`src/rtl/sram_arb_pkg.sv`:
```
// sram_arb_pkg: slot phases shared with sram_controller and default SRAM port widths
package sram_arb_pkg;
    typedef enum logic [1:0] {
        PH_ADDR   = 2'd0,
        PH_WAIT   = 2'd1,
        PH_CAP_WR = 2'd2,
        PH_WE     = 2'd3
    } phase_t;
    localparam int SRAM_ADDR_W = 20;
    localparam int SRAM_DATA_W = 32;
endpackage

```
`src/rtl/sram_wr_fifo.sv`:
```
// sram_wr_fifo: synchronous write-request FIFO; full is taken before any same-cycle pop
module sram_wr_fifo #(
    parameter int DEPTH = 4,
    parameter int W = 52
) (
    input  logic         clk_100m,
    input  logic         rst_n,
    input  logic         push,
    input  logic [W-1:0] din,
    input  logic         pop,
    output logic [W-1:0] dout,
    output logic         full,
    output logic         empty
);
    localparam int AW = $clog2(DEPTH);
    logic [W-1:0] mem [DEPTH];
    logic [AW:0] wp, rp;
    assign full = (wp[AW] != rp[AW]) && (wp[AW-1:0] == rp[AW-1:0]);
    assign empty = wp == rp;
    assign dout = mem[rp[AW-1:0]];
    always_ff @(posedge clk_100m or negedge rst_n)
        if (!rst_n) begin
            wp <= '0;
            rp <= '0;
        end else begin
            if (push && !full) wp <= wp + (AW+1)'(1);
            if (pop && !empty) rp <= rp + (AW+1)'(1);
        end
    always_ff @(posedge clk_100m)
        if (push && !full) mem[wp[AW-1:0]] <= din;
endmodule

```
`src/rtl/sram_arbiter.sv`:
```
// sram_arbiter: slot-locked read arbitration and buffered writes onto the single sram_controller
module sram_arbiter
    import sram_arb_pkg::*;
#(
    parameter int ADDR_W = SRAM_ADDR_W,
    parameter int DATA_W = SRAM_DATA_W,
    parameter int N_RD = 3,
    parameter int WF_DEPTH = 4
) (
    input  logic                     clk_100m,
    input  logic                     rst_n,
    input  logic [N_RD-1:0]          rd_req,
    input  logic [N_RD*ADDR_W-1:0]   rd_addr_in,
    output logic [N_RD-1:0]          rd_gnt,
    output logic [N_RD-1:0]          rd_valid,
    output logic [DATA_W-1:0]        rd_data_out,
    input  logic                     wr_req,
    input  logic [ADDR_W-1:0]        wr_addr_in,
    input  logic [DATA_W-1:0]        wr_data_in,
    output logic                     wr_ready,
    output logic                     wr_empty,
    output logic [ADDR_W-1:0]        sram_rd_addr,
    input  logic [DATA_W-1:0]        sram_rd_data,
    output logic                     sram_wr_en,
    output logic [ADDR_W-1:0]        sram_wr_addr,
    output logic [DATA_W-1:0]        sram_wr_data
);
    localparam int IW = $clog2(N_RD);
    phase_t phase;
    logic [IW-1:0] rr, win, tag;
    logic win_vld, tag_vld, slot_end, issue, wr_pend, f_full, f_empty;
    logic [ADDR_W+DATA_W-1:0] f_head;
    function automatic int rr_cand(input int p, input int j);
        return 1 + (p - 1 + j) % (N_RD - 1);
    endfunction
    assign slot_end = phase == PH_WE;
    assign issue = (phase == PH_WAIT) && !f_empty;
    assign wr_ready = !f_full;
    assign wr_empty = f_empty && !wr_pend;
    // video wins outright; the rest are scanned from rr, lowest offset last so it wins
    always_comb begin
        win_vld = rd_req[0];
        win = '0;
        if (!rd_req[0])
            for (int j = N_RD - 2; j >= 0; j--)
                if (rd_req[rr_cand(int'(rr), j)]) begin
                    win_vld = 1'b1;
                    win = IW'(rr_cand(int'(rr), j));
                end
    end
    always_ff @(posedge clk_100m or negedge rst_n)
        if (!rst_n) phase <= PH_ADDR;
        else phase <= phase_t'(phase + 2'd1);
    always_ff @(posedge clk_100m or negedge rst_n)
        if (!rst_n) begin
            rd_gnt <= '0;
            rd_valid <= '0;
            rd_data_out <= '0;
            sram_rd_addr <= '0;
            rr <= IW'(1);
            tag <= '0;
            tag_vld <= 1'b0;
        end else begin
            rd_gnt <= (slot_end && win_vld) ? N_RD'(1) << win : '0;
            rd_valid <= (slot_end && tag_vld) ? N_RD'(1) << tag : '0;
            if (slot_end) begin
                rd_data_out <= sram_rd_data;
                tag <= win;
                tag_vld <= win_vld;
                if (win_vld) sram_rd_addr <= rd_addr_in[int'(win)*ADDR_W +: ADDR_W];
                if (win_vld && win != '0) rr <= (win == IW'(N_RD - 1)) ? IW'(1) : win + IW'(1);
            end
        end
    always_ff @(posedge clk_100m or negedge rst_n)
        if (!rst_n) begin
            sram_wr_en <= 1'b0;
            sram_wr_addr <= '0;
            sram_wr_data <= '0;
            wr_pend <= 1'b0;
        end else begin
            sram_wr_en <= issue;
            wr_pend <= issue || (wr_pend && !slot_end);
            if (issue) {sram_wr_addr, sram_wr_data} <= f_head;
        end
    sram_wr_fifo #(.DEPTH(WF_DEPTH), .W(ADDR_W + DATA_W)) u_fifo (
        .clk_100m(clk_100m),
        .rst_n(rst_n),
        .push(wr_req && !f_full),
        .din({wr_addr_in, wr_data_in}),
        .pop(sram_wr_en),
        .dout(f_head),
        .full(f_full),
        .empty(f_empty)
    );
endmodule
```
`config.mk`:
```
export PLATFORM = ihp-sg13g2
export DESIGN_NAME = sram_arbiter
export DESIGN_NICKNAME = d
export VERILOG_FILES = /design/src/rtl/sram_arb_pkg.sv /design/src/rtl/sram_wr_fifo.sv /design/src/rtl/sram_arbiter.sv
export SDC_FILE = /design/constraint.sdc
export NUM_CORES = 1
export LEC_CHECK = 0
export ABC_AREA = 1
export BUFFER_PORTS_ARGS = -buffer_cell sg13g2_buf_2
export CORE_MARGIN = 24
export CORE_UTILIZATION = 40
export CTS_BUF_LIST = sg13g2_buf_8
export CTS_CLUSTER_SIZE = 5
export DETAILED_ROUTE_END_ITERATION = 8
export GPL_TIMING_DRIVEN = 0
export HOLD_SLACK_MARGIN = 0.03
export PLACE_DENSITY = 0.67
export SYNTH_ARGS = -nofsm -noshare
export SYNTH_HDL_FRONTEND = slang
export SYNTH_SLANG_ARGS = --single-unit
```
`constraint.sdc`:
```
create_clock -name clk_100m -period 1.45 [get_ports clk_100m]
set_input_delay 0.2175 -clock clk_100m [delete_from_list [all_inputs] [get_ports clk_100m]]
set_output_delay 0.2175 -clock clk_100m [all_outputs]
set_load 0.05 [all_outputs]
```
[After elaboration in Yosys (flattened, before gate mapping)]
Memory sizes are Yosys's and may differ from the RTL's. A register that Yosys moved wholly into a read port is not among the register bits.
Index checks and enable logic that the tools add are counted.
Storage, ports and cells
  register bits after elaboration: 73
  latch bits: 0
  bits in writable memories: 208
  bits in read-only memories: 0
  bits of input ports: 150
  output and inout port bits: 113
  logic and storage cells: 71
  memories: 1
Cells by class
  add/subtract/negate cells: 8
  $mul: 1
  divide/modulo/power cells: 0
  magnitude comparators: 2
  equal/unequal tests: 6
  shift-type cells: 3
  muxes and demuxes: 17
  bitwise gates (word level): 2
  reductions and logical operators: 19
Memories
  u_fifo.mem: depth 4, bits a word 52, read ports 1, clocked after memory_dff 1, write ports 1, RTL line sram_wr_fifo.sv:16  | logic [W-1:0] mem [DEPTH];
Operator list (count)
  $lt A32 B4 Y1 const B: 2
  $shiftx A60 B8 Y20: 1
  $add A32 B2 Y32 const B: 1
  $logic_and A1 B1 Y1: 10
  $mux W1: 9
  $mux W2: 4
  $add A2 B2 Y3 const A: 2
  $add A3 B1 Y3 const B: 2
  $mux W3: 2
  $shl A1 B2 Y3 const A: 2
  $logic_not A1 Y1: 5
  $mul A2 B3 Y5 const B: 1
  $add A2 B1 Y2 const B: 2
  $bmux W1 S2: 2
  $eq A2 B2 Y1 const B: 2
  $reduce_and A2 Y1: 2
  $eq A3 B3 Y1: 1
  $sub A2 B1 Y3 const B: 1
  $and A1 B1 Y1: 2
  $eq A2 B1 Y1 const B: 1
  $eq A2 B2 Y1: 1
  $reduce_bool A2 Y1: 1
  $logic_or A1 B1 Y1: 1
  $ne A1 B1 Y1: 1

[Longest topological paths before layout]
Gate-level depths: netlist (run 1).
  depth after elaboration: 13
  gate-level depth with buffers: 9
  gate-level depth less buffers: 7

[By module]
A second synthesis (run 1) with hierarchy kept.
Unflattened totals
  cell total of the unflattened synthesis: 1693
  area total of the unflattened synthesis: 30585.2 sq um
By module, submodules not included
  sram_wr_fifo: times used 1, cells each 1216, area each 20821.9 sq um, seq. area each 10483.6 sq um
  sram_arbiter: times used 1, cells each 477, area each 9763.3 sq um, seq. area each 5829.7 sq um

[Worst setup path before layout (run 1)]
Ideal clock, no wire load.
  path type: flip-flop to output port
  start point: register u_fifo.rp[0]
  end point: output wr_empty
  arrival time: 1.023 ns
  data required time: 1.233 ns
  setup slack: 0.209 ns
  stages on the path, launching flop included: 8
  path buffers: 4
  cells stage by stage: dfrbpq_1 > buf_8 > xnor2_1 > nand3b_1 > buf_2 > buf_4 > buf_4 > nor2_1
Between the ends
  longest elaborated chain between the ends: 2
RTL lines
  start, declared: RTL line sram_wr_fifo.sv:17  | logic [AW:0] wp, rp;
  start signal, assigned: RTL line sram_wr_fifo.sv:27  | if (pop && !empty) rp <= rp + (AW+1)'(1);
  $eq A3 B3 Y1: RTL line sram_wr_fifo.sv:19  | assign empty = wp == rp;
  $logic_and A1 B1 Y1: RTL line sram_arbiter.sv:39  | assign wr_empty = f_empty && !wr_pend;
  end, declared: RTL line sram_arbiter.sv:21  | output logic wr_empty,
Every way passes these cells.

[Worst setup path after layout (run 1)]
  start point: register u_fifo.wp[2]
  end point: output wr_ready
Between the ends
  longest elaborated chain between the ends: 3
RTL lines
  start, declared: RTL line sram_wr_fifo.sv:17
  start signal, assigned: RTL line sram_wr_fifo.sv:26  | if (push && !full) wp <= wp + (AW+1)'(1);
  $ne A1 B1 Y1: RTL line sram_wr_fifo.sv:18  | assign full = (wp[AW] != rp[AW]) && (wp[AW-1:0] == rp[AW-1:0]);
  $logic_and A1 B1 Y1: RTL line sram_wr_fifo.sv:18
  $logic_not A1 Y1: RTL line sram_arbiter.sv:38  | assign wr_ready = !f_full;
  end, declared: RTL line sram_arbiter.sv:20  | output logic wr_ready,
Every way passes these cells.

==> results of run 1 <==
power by group through the flow:
stage,Sequential (mW),Combinational [mW],Clock (mW)
after floorplan,19.9,8.57,0
after global placement,18.8,14.1,0
after detailed placement,18.9,15.4,0
after CTS,18.9,16.4,7.77
after global routing,19.1,18.2,8.17
final,18.9,16.9,7.77
worst max-delay path, cell delays in order (launching register included):
cell and delay, ns:
dfrbpq_2 0.19, xor2_1 0.13, buf_1 0.09, nand3_1 0.11
buf_8 0.12, buf_16 0.07, buf_16 0.07, buf_16 0.07
buf_16 0.08
cell usage in the layout (no fill, tap or decap), types with 3 or more instances in the layout:
cell type and instances:
buf_8 116, nand3_1 151, nand2_2 206, dfrbpq_2 5, dlygate4sd3_1 18, o21ai_1 8
tiehi 208, a22oi_1 52, mux2_1 32, buf_1 164, buf_16 26, inv_4 3
dfrbpq_1 328, nor4_1 3, buf_4 79, nand2b_1 105, nor2_1 48, xor2_1 3
buf_2 332, inv_1 13, nand2_1 460, nand4_1 208, xnor2_1 6
state kept, by name, indices dropped and copies added (netlist names):
signal,cells
sram_rd_addr,20
rr,2
sram_wr_en,1
rd_data_out,32
u_fifo.rp,3
rd_valid,3
wr_pend,1
tag_vld,1
sram_wr_data,32
rd_gnt,3
u_fifo.mem,208
u_fifo.wp,3
phase,2
tag,2
sram_wr_addr,20
final cells by class:
class                   instances  area, sq um
fillers                      4243        36200
clock inverters                 1         7.26
multi-input cells            1289        12000
clock buffers                  97         2290
inverters                      17          111
repair buffers                476         4730
tie cells                     208         1510
flip-flops and latches        333        16300
plain buffers                 162         2540
stage by stage:
| step | utilization | power [mW] |
|---|---|---|
| final | 0.522 | 43.6 |
| after global routing | 0.522 | 45.5 |
| after CTS | 0.514 | 43.0 |
| after detailed placement | 0.476 | 34.3 |
| after global placement | 0.460 | 33.0 |
| after floorplan | - | 28.5 |
worst max-delay path by stage:
stage	from	endpoint	slack, ns	cells past startpoint
floorplan	u_fifo.rp[0]	wr_empty	0.21	7
global placement	rst_n	sram_rd_addr[18]	-0.77	1
detailed placement	rst_n	sram_wr_en	-0.48	7
CTS	u_fifo.wp[0]	wr_empty	-0.16	10
global route	u_fifo.rp[0]	wr_ready	-0.14	8
finish	u_fifo.wp[2]	wr_ready	-0.04	8
routing by layer:
layer   GRT usage  share of wire  vias to the layer above
Metal5          0        0.00089                        -
Metal3      0.184           0.48                      580
Metal1          -              -                     7722
Metal2      0.246           0.47                     7518
Metal4    0.00574          0.052                        9
cells by family (layout without fill, tap and decap cells):
| family | after synthesis | in the layout |
|---|---|---|
| simple gates | 1185 | 1185 |
| other cells | 1 | 208 |
| xor+xnor | 9 | 9 |
| compound gates | 63 | 63 |
| flops | 333 | 333 |
| buf+inv | 183 | 753 |
| mux | 32 | 32 |
timing repair:
action                     in CTS  in global routing
resized for setup             109                 79
setup endpoints to repair     228                230
hold buffers                    1                 17
pin swaps                       6                  8
setup buffers                  16                 11
hold endpoints to repair        1                 17
==> results.ini, run 1 <==
[floorplan]
initial_core_util = 0.409
rows = 72
die_x_um = 326
die_area_sq_um = 106000
coreArea_sq_um = 75600
ioPinCount = 263
die_y_um = 326
nWellTaps = 0

[logic_synthesis]
synthTopCellsByArea = dfrbpq_1, nand2_1, nand4_1
syn_area_sq_um = 30900
yosysSeqAreaShare = 0.528
synth.most_common_cell = nand2_1
syn_inst = 1806
synthXorXnorAreaFrac = 0.00423
postSynthAreaPerCell_sq_um = 17.1
yosys-top-cells-count = nand2_1, dfrbpq_1, nand4_1, nand2_2, nand3_1
ys_ff_latch = 333
synth_comb_area_leader = simple AND/OR/NAND/NOR gates
muxShareOfSynthArea = 0.0188
synth-simple-area-share = 0.342
synth_warnings = 1
synth_ff_type = dfrbpq_1
yosysTopAreaCell = dfrbpq_1
yosysUniqueCellTypes = 25
synth_compound_area_frac = 0.0216
synth_top_area_share = 0.528

[critical_path]
reg2reg_to = u_fifo.mem[1][47]
r2r-start = u_fifo.wp[2]
crit_path_end_kind = output port
cp.arrival_ns = 1.27
crit_type = flip-flop to output port
worstPathRequired_ns = 1.23
crit_fanout = 3
crit_path_start_kind = flip-flop
rr_worst_depth = 11
reg2reg_slack_ns = 0.04

[clock_tree]
cts.clk_slew.worst_paths_ns = 0.03
htree_num_levels = 4
cts_buffers = 84
clock_sinks = 333
cts_buffer_depth = 3
root_buffer = buf_8
clk_latency_ns = 0.35
cts_tree = built

[placed_design]
place_ws_ns = -0.480
gp_congestion = 0.608
dp_hpwl_um = 70500
dpl_cell_area_sq_um = 36000
portBuffers = 261
dp_cells = 2446

[power]
swShare = 0.325
switchingPower_mw = 14.2
irDropWorstVdd_mv = 29.4
seq_power_share = 0.433
cellPowerDensity_nw_per_um2 = 1100
leakage_nw = 2530
pwr-share-comb = 0.388
p_clk_frac = 0.178
p_int_mw = 29.4

[drt]
wl_metal3_um = 43000
avgRoutedWirePerCell_um = 34.8
firstDrtPassIters = 4
drt_iter0_markers = 1107
vias = 15800
drc = 0
totalWireLength_um = 89800
vias_per_cell = 6.13
ant_nets = 0
drt-metal2-wl_um = 42100
wl_metal4_um = 4710

[global_route]
grt_pass1_vias = 15900
grt_pass1_wl_um = 128000
antenna_found_initial = 0
grt_max_degree = 17
grt_use_total = 0.107
grt.overflow.total = 0

[sta]
period_minus_slack_ns = 1.49
drv_fanout = 1
rsz0062_at_grt = yes
hold_violations = 0
worst_pin_slew_ns = 0.310
fin_ws_ns = -0.0383
setup_viol = 2
holdWs_ns = 0.0762
drv_slew = 0
max_freq_mhz = 672
skew_ns = 0.0149
fin_crit_sh = 1.03
finalSetupTns_ns = -0.0508
max_slew_margin = 0.876

[cells_and_area]
final_area_sq_um = 39500
design.final.nets = 2721
drive_gt1_frac = 0.298
antenna_cells = 0
final_cells = 2583
area_growth_syn_to_layout_pct = 27.8

[hold_path]
hold_path.class = input port to flip-flop
worstHoldEndpoint = u_fifo.mem[1][18]
hold_depth = 3
min_from = wr_data_in[18]

[run_status]
violations = max-fanout violations, negative setup slack
status = finished with violations

[run]
maxCapViolations = 0

(Power assumes the default switching activity.)
==> run 2, diff against run 1 <==
--- a/config.mk
+++ b/config.mk
@@ -15,6 +15,7 @@
 export GPL_TIMING_DRIVEN = 0
 export HOLD_SLACK_MARGIN = 0.03
 export PLACE_DENSITY = 0.67
+export SETUP_SLACK_MARGIN = 0.5
 export SYNTH_ARGS = -nofsm -noshare
 export SYNTH_HDL_FRONTEND = slang
 export SYNTH_SLANG_ARGS = --single-unit
==> constraint.sdc (replaced) <==
create_clock -name clk_100m -period 1.45 [get_ports clk_100m]
set_input_delay 0.0725 -clock clk_100m [delete_from_list [all_inputs] [get_ports clk_100m]]
set_output_delay 0.0725 -clock clk_100m [all_outputs]
set_load 0.05 [all_outputs]
==> results.ini, run 2 (synthesis results as in run 1) <==
[run_status]
status = finished with violations
violations = max-fanout violations, negative setup slack

[placed_design]
place_ws_ns = -0.426  ; +0.0540 ns
dpl_cell_area_sq_um = 36000  ; about the same
gp_congestion = 0.606  ; -0.26%
portBuffers = 261  ; unchanged
dp_hpwl_um = 70600  ; about the same

[drt]
drt_iter0_markers = 1450  ; +31%
ant_nets = 0  ; unchanged
avgRoutedWirePerCell_um = 37.3  ; +7.3%
vias = 17600  ; +11%
vias_per_cell = 6.26  ; +2.2%
drc = 0  ; unchanged
firstDrtPassIters = 5  ; +1
totalWireLength_um = 105000  ; +17%

[critical_path]
cp.arrival_ns = 1.79  ; +0.52 ns
worstPathRequired_ns = 1.67  ; +0.44 ns
path_delay_family = buffers and inverters
r2r-start = u_fifo.wp[0]
crit_fanout = 8  ; +5
crit_top_cell = buf_8
max_stage_delay_ns = 0.19  ; about the same
rr_worst_depth = 15  ; +4
reg2reg_slack_ns = -0.11  ; -0.15 ns
crit_type = flip-flop to flip-flop
crit_path_start_kind = flip-flop
reg2reg_to = u_fifo.mem[1][44]
crit_path_end_kind = flip-flop
path_cells = buf_8, buf_1, buf_8, nor2b_2, buf_2, buf_8, nand3_1, buf_8, buf_8, buf_8, buf_16, buf_16, buf_16, nand2_2, nand2_2
path_buf_inv = 11  ; +5
slowest_stage = dfrbpq_1

[cells_and_area]
antenna_cells = 0  ; unchanged
final_area_sq_um = 47500  ; +20%
final_common_cell = nand2_1
multi_input_area_sq_um = 12300  ; +2.8%
area_growth_syn_to_layout_pct = 53.8
drive_gt1_frac = 0.350  ; +0.0522
design.final.nets = 2950  ; +8.4%
fill_cells = 3471  ; -18%
final_cell_mix = nand2_1, dfrbpq_1, buf_2
final_util = 0.628  ; +0.107
largest_reg_flops = 208  ; unchanged
seq_area_sq_um = 16300  ; about the same

[clock_tree]
clk_latency_ns = 0.35  ; about the same
cts_buffers = 84  ; unchanged
cts.clk_slew.worst_paths_ns = 0.03  ; about the same
cts_tree = built
cts-hold-fix-buffers = 143  ; +142
htree_num_levels = 4  ; unchanged
clock_sinks = 333  ; unchanged
root_buffer = buf_8
cts_buffer_depth = 3  ; unchanged

[sta]
finalSetupTns_ns = -2.09  ; -2.04 ns
fin_ws_ns = -0.113  ; -0.0749 ns
max_freq_mhz = 640  ; -4.8%
rsz0062_at_grt = yes
worst_pin_slew_ns = 0.318  ; +0.00821 ns
drv_fanout = 1  ; unchanged
skew_ns = 0.0130  ; -0.00191 ns
hold_violations = 0  ; unchanged
period_minus_slack_ns = 1.56  ; +0.0749 ns
drv_slew = 0  ; unchanged
fin_crit_sh = 1.08  ; +0.0516
max_slew_margin = 0.873  ; -0.00328
holdWs_ns = 0.0190  ; -0.0571 ns
setup_viol = 65  ; +63

[power]
leakage_nw = 2290  ; -9.4%
cellPowerDensity_nw_per_um2 = 1120  ; +1.5%
irDropWorstVdd_mv = 29.6  ; +0.90%

[hold_path]
worstHoldEndpoint = rd_gnt[1]
min_from = rd_req[0]
hold_depth = 4  ; +1
hold_path.class = input port to flip-flop

[global_route]
grt_pass1_wl_um = 143000  ; +12%
grt_use_total = 0.120  ; +0.0125
grt.overflow.total = 0  ; unchanged
grt_pass1_vias = 17200  ; +8.4%
antenna_found_initial = 1  ; +1
grt_max_degree = 17  ; unchanged

[run]
maxCapViolations = 0  ; unchanged

[floorplan]
nWellTaps = 0  ; unchanged
initial_core_util = 0.409  ; unchanged
die_x_um = 326  ; unchanged
rows = 72  ; unchanged
coreArea_sq_um = 75600  ; unchanged
die_area_sq_um = 106000  ; unchanged
die_y_um = 326  ; unchanged
ioPinCount = 263  ; unchanged

run 2: cell types whose count changed in the layout (fill, tap and decap cells not counted), sizes merged:
cell	before	now
dlygate4sd3	18	143
buf	717	821
run 2: worst max path at each step:
stage / depth (start not counted) / endpoint / start
after CTS: 10 / wr_empty / u_fifo.wp[1]
after detailed placement: 9 / sram_wr_addr[8] / u_fifo.wp[2]
after global placement: 1 / sram_wr_data[23] / rst_n
after global routing: 15 / u_fifo.mem[1][44] / u_fifo.wp[0]
after floorplan: 9 / u_fifo.mem[2][43] / u_fifo.rp[0]
final: 15 / u_fifo.mem[1][44] / u_fifo.wp[0]
run 2: layer usage:
metal | vias up | wire, um | global-route usage | share of wire
Metal1 | 8179 | - | - | -
Metal2 | 8442 | 50100 | 0.286 | 0.48
Metal3 | 964 | 45800 | 0.193 | 0.44
Metal4 | 27 | 8720 | 0.00938 | 0.083
Metal5 | - | 243 | 0.000544 | 0.0023
run 2: tightest hold or removal path: stages:
cell and delay, ns:
buf_2 0.07, nor2_1 0.05, nand2_1 0.08, nor2_1 0.05
run 2: timing repair:
| item | CTS | global route |
|---|---|---|
| setup endpoints to repair | 372 | 400 |
| pin swaps | 91 | 71 |
| hold endpoints to repair | 262 | 1 |
| setup buffers | 81 | 46 |
| resized for setup | 457 | 217 |
run 2: power breakdown:
group	switching, mW	internal (mW)
sequential	1.50	17.5
clock	2.97	4.89
combinational	12.1	14.2
total	16.6	36.6
run 2: through the flow:
step,instances,total power [mW]
after global routing,2812,55.1
after CTS,2766,49.4
after floorplan,2013,28.5
after global placement,2274,33.0
after detailed placement,2444,34.3
final,2812,53.2
run 2: area by class of cell:
type,count,area share
clock buffers,97,0.0481
repair buffers,701,0.242
tie cells,208,0.0318
flip-flops and latches,333,0.343
multi-input cells,1289,0.259
clock inverters,1,0.000153
inverters,17,0.00294
plain buffers,166,0.0729
==> run 3, diff against run 2 <==
--- a/config.mk
+++ b/config.mk
@@ -6,8 +6,8 @@
 export NUM_CORES = 1
 export LEC_CHECK = 0
 export ABC_AREA = 1
+export ABC_CLOCK_PERIOD_IN_PS = 1450
 export BUFFER_PORTS_ARGS = -buffer_cell sg13g2_buf_2
-export CORE_MARGIN = 24
 export CORE_UTILIZATION = 40
 export CTS_BUF_LIST = sg13g2_buf_8
 export CTS_CLUSTER_SIZE = 5
==> results.ini, run 3 (synthesis results as in run 1) <==
[sta]
setup_viol = 260  ; +300%
drv_slew = 0  ; unchanged
rsz0062_at_grt = yes
skew_ns = 0.0233  ; +0.0103 ns
period_minus_slack_ns = 1.68  ; +0.116 ns
max_slew_margin = 0.865  ; -0.00809
hold_violations = 0  ; unchanged
worst_pin_slew_ns = 0.339  ; +0.0203 ns
max_freq_mhz = 596  ; -6.9%
holdWs_ns = 0.0254  ; +0.00632 ns
fin_ws_ns = -0.229  ; -0.116 ns
fin_crit_sh = 1.16  ; +0.0797
drv_fanout = 1  ; unchanged

[cells_and_area]
drive_gt1_frac = 0.388  ; +0.0378
final_common_cell = nand2_2
design.final.nets = 2975  ; +0.85%
final_cell_mix = nand2_2, dfrbpq_1, buf_2
final_area_sq_um = 48900  ; +2.9%
antenna_cells = 0  ; unchanged
largest_reg_flops = 208  ; unchanged
final_util = 0.639  ; +0.0104
final_cells = 2837  ; +0.89%
area_growth_syn_to_layout_pct = 58.3

[critical_path]
worstPathRequired_ns = 1.67  ; about the same
cp.arrival_ns = 1.89  ; +0.10 ns
crit_type = flip-flop to flip-flop
crit_fanout = 8  ; unchanged
startpoint = u_fifo.wp[1]
reg2reg_to = u_fifo.mem[2][10]
rr_worst_depth = 15  ; unchanged
reg2reg_slack_ns = -0.23  ; -0.12 ns
crit_path_start_kind = flip-flop
crit_path_end_kind = flip-flop
r2r-start = u_fifo.wp[1]
crit_end = u_fifo.mem[2][10]

[run_status]
status = finished with violations
violations = max-fanout violations, negative setup slack

[drt]
totalWireLength_um = 109000  ; +4.3%
ant_nets = 0  ; unchanged
vias = 18400  ; +4.3%
firstDrtPassIters = 5  ; unchanged
drc = 0  ; unchanged
vias_per_cell = 6.48  ; +3.4%
drt_iter0_markers = 1755  ; +21%
avgRoutedWirePerCell_um = 38.5  ; +3.3%

[floorplan]
nWellTaps = 0  ; unchanged
ioPinCount = 263  ; unchanged
coreArea_sq_um = 76600  ; +1.2%
initial_core_util = 0.404  ; -0.00490
die_y_um = 313  ; -4.0%
die_area_sq_um = 97900  ; -7.8%
rows = 73  ; +1.4%
die_x_um = 313  ; -4.0%

[clock_tree]
clk_latency_ns = 0.36  ; about the same
cts_tree = built
cts_buffers = 84  ; unchanged
htree_num_levels = 4  ; unchanged
cts-hold-fix-buffers = 136  ; -4.9%
clock_sinks = 333  ; unchanged
cts.clk_slew.worst_paths_ns = 0.04  ; about the same
root_buffer = buf_8
cts_buffer_depth = 3  ; unchanged

[placed_design]
dp_hpwl_um = 68900  ; -2.4%
portBuffers = 261  ; unchanged
dpl_cell_area_sq_um = 36000  ; unchanged
dp_cells = 2444  ; unchanged
place_ws_ns = -0.429  ; -0.00363 ns
gp_congestion = 0.521  ; -14%

[global_route]
grt.overflow.total = 0  ; unchanged
grt_use_total = 0.131  ; +0.0110
grt_pass1_wl_um = 144000  ; +0.52%
grt_pass1_vias = 17400  ; +0.99%
grt_max_degree = 17  ; unchanged
antenna_found_initial = 0  ; -1

[run]
maxCapViolations = 0  ; unchanged

[hold_path]
hold_path.class = input port to flip-flop
hold_depth = 4  ; unchanged

[power]
cellPowerDensity_nw_per_um2 = 1140  ; +1.6%
irDropWorstVdd_mv = 45.0  ; +52%
leakage_nw = 2310  ; +0.98%

run 3: cell count changes in the layout (fill, tap and decap cells not counted), moves of 5 or more:
| cell | delta |
|---|---|
| nand2_1 | -81 |
| dlygate4sd3_1 | -7 |
| nand2_2 | +81 |
| buf_1 | +7 |
| buf_16 | +23 |
| buf_8 | +5 |
run 3: layout make-up:
| cell class | instances | area [sq um] |
|---|---|---|
| Multi-Input combinational cell | 1289 | 12600 |
| Inverter | 17 | 145 |
| Clock inverter | 1 | 7.26 |
| Sequential cell | 333 | 16300 |
| Buffer | 166 | 3690 |
| Tie cell | 208 | 1510 |
| Fill cell | 3354 | 27600 |
| Timing Repair Buffer | 726 | 12300 |
| Clock buffer | 97 | 2290 |
run 3: metal layers:
| layer | wire length [um] | global-route usage | vias up |
|---|---|---|---|
| Metal3 | 45800 | 0.205 | 1306 |
| Metal4 | 12000 | 0.0207 | 57 |
| Metal2 | 51200 | 0.310 | 8783 |
| Metal1 | - | - | 8229 |
| Metal5 | 295 | 0 | - |
run 3: per-stage QoR:
stage / total power, mW / TNS (ns)
after global routing: 57.3 / -39.30
after global placement: 33.0 / -63.82
final: 55.6 / -24.50
after detailed placement: 34.3 / -39.61
after floorplan: 28.5 / 0
after CTS: 50.0 / -0.0206
run 3: worst min-delay path by stage:
stage,end,slack (ns),start
after global placement,rd_gnt[0],0.26,rd_req[0]
after global routing,rd_gnt[1],0.0008,rd_req[0]
after floorplan,phase[0],0.17,rst_n
after detailed placement,rd_gnt[0],0.26,rd_req[0]
final,rd_gnt[1],0.03,rd_req[0]
after CTS,rd_gnt[1],-0.004,rd_req[0]
run 3: what timing repair did:
| item | CTS | global route |
|---|---|---|
| pin swaps | 55 | 115 |
| gates resized for setup | 525 | 313 |
| hold endpoints to repair | 262 | 1 |
| endpoints found under the setup margin | 338 | 362 |
| cloned | 0 | 0 |
| setup buffers | 101 | 58 |
run 3: critical path: stages, from the launching register on:
cell	delay, ns
dfrbpq_2	0.19
buf_8	0.08
buf_1	0.07
xnor2_1	0.11
buf_1	0.09
nand3_1	0.07
buf_8	0.11
buf_8	0.08
nand3_1	0.16
buf_8	0.14
buf_16	0.08
buf_16	0.07
buf_16	0.07
buf_16	0.08
nand2_2	0.04
nand2_2	0.08
run 3: report_power, final:
group          switching, mW  total [mW]  internal, mW
Sequential              1.59        19.1          17.5
Combinational           13.0        28.6          15.6
Clock                   3.03        7.92          4.89
